$ cat config.mk
export PLATFORM = ihp-sg13g2
export DESIGN_NAME = clock_ctrl
export DESIGN_NICKNAME = d
export VERILOG_FILES = /design/src/rtl/clock_ctrl.sv
export SDC_FILE = /design/constraint.sdc
export NUM_CORES = 1
export LEC_CHECK = 0
export BUFFER_PORTS_ARGS = -buffer_cell sg13g2_buf_2
export CORE_ASPECT_RATIO = 0.8
export CORE_MARGIN = 25
export CORE_UTILIZATION = 58
export DETAILED_ROUTE_END_ITERATION = 6
export PLACE_DENSITY = 0.81
export SYNTH_ARGS = -nofsm -noshare
export SYNTH_HDL_FRONTEND = slang
export SYNTH_SLANG_ARGS = --single-unit
$ cat constraint.sdc
create_clock -name i_clk -period 1.6 [get_ports i_clk]
set_clock_uncertainty 0.1 [all_clocks]
set_input_delay 0.08 -clock i_clk [delete_from_list [all_inputs] [get_ports i_clk]]
set_output_delay 0.08 -clock i_clk [all_outputs]
set_load 0.05 [all_outputs]
$ cat src/rtl/clock_ctrl.sv
// 24-hour time-of-day clock with RUN / SET_HOUR / SET_MIN modes driven by two buttons.
// Setting freezes time, blinks the edited field, and returns to RUN after an idle timeout.
module clock_ctrl #(
    parameter int SET_TIMEOUT = 30
) (
    input  logic       i_clk,
    input  logic       i_reset,
    input  logic       i_tick,
    input  logic       i_mode,
    input  logic       i_inc,
    output logic [4:0] o_hour,
    output logic [5:0] o_min,
    output logic [5:0] o_sec,
    output logic [1:0] o_state,
    output logic       o_blink
);

    typedef enum logic [1:0] {
        RUN      = 2'd0,
        SET_HOUR = 2'd1,
        SET_MIN  = 2'd2
    } state_t;

    localparam logic [7:0] TIMEOUT_CNT = 8'(SET_TIMEOUT);

    state_t     r_state, w_state_next;
    logic [4:0] r_hour,  w_hour_next;
    logic [5:0] r_min,   w_min_next;
    logic [5:0] r_sec,   w_sec_next;
    logic [7:0] r_idle,  w_idle_next;
    logic       r_blink, w_blink_next;
    logic [7:0] w_idle_inc;

    always_ff @(posedge i_clk) begin
        if (i_reset) begin
            r_state <= RUN;
            r_hour  <= '0;
            r_min   <= '0;
            r_sec   <= '0;
            r_idle  <= '0;
            r_blink <= 1'b0;
        end else begin
            r_state <= w_state_next;
            r_hour  <= w_hour_next;
            r_min   <= w_min_next;
            r_sec   <= w_sec_next;
            r_idle  <= w_idle_next;
            r_blink <= w_blink_next;
        end
    end

    // Buttons outrank the tick in set states: a coinciding tick neither counts nor toggles blink.
    always_comb begin
        w_state_next = r_state;
        w_hour_next  = r_hour;
        w_min_next   = r_min;
        w_sec_next   = r_sec;
        w_idle_next  = r_idle;
        w_blink_next = r_blink;
        w_idle_inc   = r_idle + 8'd1;

        case (r_state)
            RUN: begin
                w_idle_next  = '0;
                w_blink_next = 1'b0;
                if (i_tick) begin
                    if (r_sec == 6'd59) begin
                        w_sec_next = '0;
                        if (r_min == 6'd59) begin
                            w_min_next  = '0;
                            w_hour_next = (r_hour == 5'd23) ? 5'd0 : r_hour + 5'd1;
                        end else begin
                            w_min_next = r_min + 6'd1;
                        end
                    end else begin
                        w_sec_next = r_sec + 6'd1;
                    end
                end
                if (i_mode) begin
                    w_state_next = SET_HOUR;
                    w_blink_next = 1'b1;
                end
            end

            SET_HOUR, SET_MIN: begin
                if (i_mode) begin
                    w_idle_next = '0;
                    if (r_state == SET_HOUR) begin
                        w_state_next = SET_MIN;
                        w_blink_next = 1'b1;
                    end else begin
                        w_state_next = RUN;
                        w_sec_next   = '0;
                        w_blink_next = 1'b0;
                    end
                end else if (i_inc) begin
                    w_idle_next  = '0;
                    w_blink_next = 1'b1;
                    if (r_state == SET_HOUR) begin
                        w_hour_next = (r_hour == 5'd23) ? 5'd0 : r_hour + 5'd1;
                    end else begin
                        w_min_next = (r_min == 6'd59) ? 6'd0 : r_min + 6'd1;
                    end
                end else if (i_tick) begin
                    if (w_idle_inc == TIMEOUT_CNT) begin
                        w_state_next = RUN;
                        w_sec_next   = '0;
                        w_idle_next  = '0;
                        w_blink_next = 1'b0;
                    end else begin
                        w_idle_next  = w_idle_inc;
                        w_blink_next = ~r_blink;
                    end
                end
            end

            default: begin
                w_state_next = RUN;
                w_idle_next  = '0;
                w_blink_next = 1'b0;
            end
        endcase
    end

    assign o_hour  = r_hour;
    assign o_min   = r_min;
    assign o_sec   = r_sec;
    assign o_state = r_state;
    assign o_blink = r_blink;

endmodule

After elaboration in Yosys (flattened, before gate mapping) --
Cells that the tools add are included.
Operators by class: equal/unequal tests 19, shifts and indexed selects 0, magnitude comparators 0, $add $sub $neg 4, $mul 0, reductions and logical operators 8, divide/modulo/power cells 0, muxes and demuxes 38, bitwise gates (word level) 2
Operators with widths (number):
- $mux W6 | 13
- $mux W5 | 7
- $pmux W6 S2 | 2
- $ne A2 B2 Y1 const B | 8
- $add A6 B1 Y6 const B | 2
- $eq A6 B6 Y1 const B | 2
- $mux W2 | 6
- $ne A3 B3 Y1 const B | 4
- $reduce_and A6 Y1 | 2
- $pmux W5 S2 | 1
- $add A8 B1 Y8 const B | 1
- $eq A8 B5 Y1 const B | 1
- $mux W8 | 1
- $reduce_and A7 Y1 | 1
- $mux W1 | 6
- $add A5 B1 Y5 const B | 1
- $eq A5 B5 Y1 const B | 1
- $ne A4 B4 Y1 const B | 1
- $pmux W2 S2 | 1
- $reduce_and A4 Y1 | 1
- $reduce_or A4 Y1 | 1
- $eq A2 B1 Y1 const B | 1
- $eq A2 B2 Y1 const B | 1
- $logic_not A2 Y1 | 1
- 4 further kinds | 5
Word-level totals: bits in latches 0, output and inout bits 20, input bits 5, memories 0, bits in read-only memories 0, word-level logic and storage cells 77, bits in writable memories 0, flip-flop bits (word level) 28

Depth between registers and ports, before layout --
depth in word-level cells 7, depth in mapped cells 7, gate-level depth less buffers 5

Worst setup path before layout --
No wires, ideal clock.
path type reg-to-reg, start register r_sec[0], in the netlist o_sec[0], end register r_hour[2], in the netlist o_hour[2], required time 1.378 ns, setup slack 0.157 ns, period minus slack after synthesis 1.443 ns, setup time 0.122 ns, data arrival time 1.221 ns, cell stages (with the launch flop) 6, path buffers 0, path through dfrbpq_1 -> nand4_1 -> nor3_2 -> a22oi_1 -> nor3_1 -> mux2_1
On the way: word-level cells in the longest chain between the ends 3
Ends and longest elaborated chain:
- start: declaration | RTL line 29 | logic [5:0] r_sec, w_sec_next;
- start signal: assignment | RTL line 46 | r_sec <= w_sec_next;
- $eq A6 B6 Y1 | RTL line 67 | if (r_sec == 6'd59) begin
- $ne A2 B2 Y1 (no line)
- $reduce_and A7 Y1 (no line)
- end signal: assignment | RTL line 44 | r_hour <= w_hour_next;
- end: declaration | RTL line 27 | logic [4:0] r_hour, w_hour_next;
Every way passes these cells. A chain may end at the register's enable or synchronous reset.

Worst setup path in the final report --
start register r_sec[1], in the netlist o_sec[1], end register r_hour[2], in the netlist o_hour[2]
The elaborated chain is that of the path after synthesis.

==> flow_metrics.py <==
metrics = {
    "sta": {
        "fin_crit_ns": 1.472,
        "slew_headroom": 0.8860,
        "setup_viol": 0,
        "fanout_violations": 0,
        "timing.final.crit_share": 0.9203,
        "setup-tns-final_ns": 0,
        "worstMarginPinSlew_ns": 0.2859,
        "fmax_mhz": 679.2,
        "finalHoldViolCount": 0,
        "rsz0062_at_grt": "false",
        "slew_violations": 0,
    },
    "routing": {
        "drc": 0,
        "via_count": 1544,
        "ant_nets": 0,
        "firstDrtPassIters": 4,
        "routed_wl_mm": 5.552,
        "viasPerCell": 5.984,
        "avgRoutedWirePerCell_um": 21.52,
        "first_iter_violations": 149,
    },
    "job": {
        "drv_cap": 0,
    },
    "synth": {
        "synth_cells": 202,
        "ys_seq_area_frac": 0.4432,
        "synthFlopType": "dfrbpq_1",
        "yosysWarnings": 1,
        "synth.distinct_cells": 33,
        "synth_seq_cells": 28,
        "synth_area_leader_cell": "dfrbpq_1",
        "syn_area_per_cell_um2": 15.32,
        "netlist.area_leader.share": 0.4432,
        "synth_area_um2": 3095,
        "synth_area_leaders": "dfrbpq_1 (44%), nor2_1 (5.2%), a21oi_1 (4.4%), o21ai_1 (4.4%), nand2_1 (3.0%)",
        "yosysMostFrequentCell": "dfrbpq_1",
        "yosys-top-cells-count": "dfrbpq_1 (28), nor2_1 (22), a21oi_1 (15), o21ai_1 (15)",
    },
    "floorplanning": {
        "fp.dieW_um": 131.7,
        "io_pins": 25,
        "core-area_um2": 4906,
        "n_tap_cell": 0,
        "start_util": 0.6309,
        "die_area_um2": 15190,
        "dieHeight_um": 115.3,
        "row_count": 16,
    },
    "worst_setup_path": {
        "critPathKind": "flip-flop to flip-flop",
        "crit_required_ns": 1.58,
        "startpoint_type": "flip-flop",
        "crit_fanout": 6,
        "end_kind": "flip-flop",
        "arrival_ns": 1.45,
    },
    "clocking": {
        "htreeDepth": 2,
        "clk_pin_slew_ns": 0.05,
        "clock_latency_ns": 0.19,
        "clkSinkCount": 28,
        "cts.repair.resized": 0,
        "hold_buffers": 1,
        "post-cts-setup-buffers": 0,
        "cts_tree": "built",
        "cts_inserted_buffers": 5,
        "root_buffer": "buf_4",
        "clock_path_buffers": 2,
    },
    "final_layout": {
        "drive_gt1_frac": 0.1434,
        "seqCellArea_um2": 1372,
        "areaGrowthSynthToFinish_pct": 14.83,
        "fillers": 230,
        "diodes": 0,
        "stdcell_area_um2": 3554,
        "multi_input_area_um2": 1559,
        "fin_nets": 265,
    },
    "power": {
        "p_per_area_nw_per_um2": 376.4,
        "p_leak_uw": 0.09912,
        "ir_drop_uv": 2650,
    },
    "placement": {
        "dp_hpwl_mm": 4.501,
        "io_buffers": 24,
        "gp_congestion": 0.5043,
        "postPlaceCellArea_um2": 3466,
    },
    "global_routing": {
        "overflow": 0,
        "grt_pass1_vias": 1515,
        "antenna_found_initial": 0,
        "grt_pass1_wl_mm": 9.036,
        "grt.total_usage": 0.05024,
        "grt_start_max_net_pins": 9,
    },
    "run_status": {
        "status": "finished, final reports clean",
    },
    "worst_hold_path": {
        "hp-class": "input pin to flip-flop",
    },
}
## cell type report
type,count,share of cell area
Timing Repair Buffer,31,0.07810
Sequential cell,28,0.3859
Inverter,13,0.01991
Multi-Input combinational cell,153,0.4385
Tie cell,28,0.05717
Clock buffer,5,0.02042
## state kept, by name, indices dropped and copies added (netlist names)
signal   count
r_idle       8
o_sec        6
o_hour       5
o_state      2
o_blink      1
o_min        6
## where the power goes
part | total [uW] | internal [uW] | switching, uW
sequential | 971 | 959 | 11.7
combinational | 110 | 34.5 | 75.7
clock | 257 | 116 | 141
total | 1340 | 1110 | 229
## worst max-delay path: stages (launching register included)
cell and delay, ns:
dfrbpq_1 0.25, nand4_1 0.26, nor3_2 0.18, a22oi_1 0.21, nor3_1 0.17, mux2_1 0.19
## through the flow
step	utilization	setup slack, ns	total power (uW)	cells	hold slack [ns]
after detailed placement	0.7064	0.1610	1092	252	0.1541
final	0.7245	0.1276	1338	258	0.06787
after CTS	0.7245	0.1443	1343	258	0.06394
after global placement	0.7064	0.2009	1087	252	0.1512
after global routing	0.7245	0.005084	1384	258	0.08635
after floorplan	-	0.1573	1065	229	0.1255
## placed cells by master, fill, tap and decap left out, types with 4 or more instances in the layout
| master | count |
|---|---|
| a21oi_1 | 15 |
| buf_4 | 5 |
| or4_1 | 4 |
| nand3_1 | 5 |
| buf_1 | 6 |
| inv_1 | 13 |
| xor2_1 | 6 |
| dfrbpq_1 | 28 |
| nand3b_1 | 6 |
| buf_2 | 24 |
| nand2_1 | 13 |
| and2_1 | 5 |
| nor2b_1 | 10 |
| nor2_1 | 22 |
| tiehi | 28 |
| nor4_1 | 5 |
| nand4_1 | 4 |
| a22oi_1 | 5 |
| nand2b_1 | 4 |
| o21ai_1 | 15 |
| nor3_1 | 8 |
## metal layers
layer   track usage  wire (um)  part of all wire
Metal2       0.1250       2789              0.50
Metal5            0         24            0.0043
Metal3      0.08051       2479              0.45
Metal4            0        259             0.047
## cells by family after synthesis
kind of cell,after synthesis,synth area share
compound gates,40,0.1271
other cells,1,0.002345
flops,28,0.4432
simple gates,101,0.3165
buf+inv,20,0.05100
mux,3,0.01759
xor+xnor,9,0.04221
## worst paths after layout
check | from | end | slack [ns] | cells past startpoint
max | o_sec[1] | o_hour[2] | 0.13 | 5
min | i_inc | o_blink | 0.07 | 3
max reg2reg | o_sec[1] | o_hour[2] | 0.13 | 5
min reg2reg | o_min[5] | o_min[5] | 0.23 | 2
(Power assumes the default switching activity.)
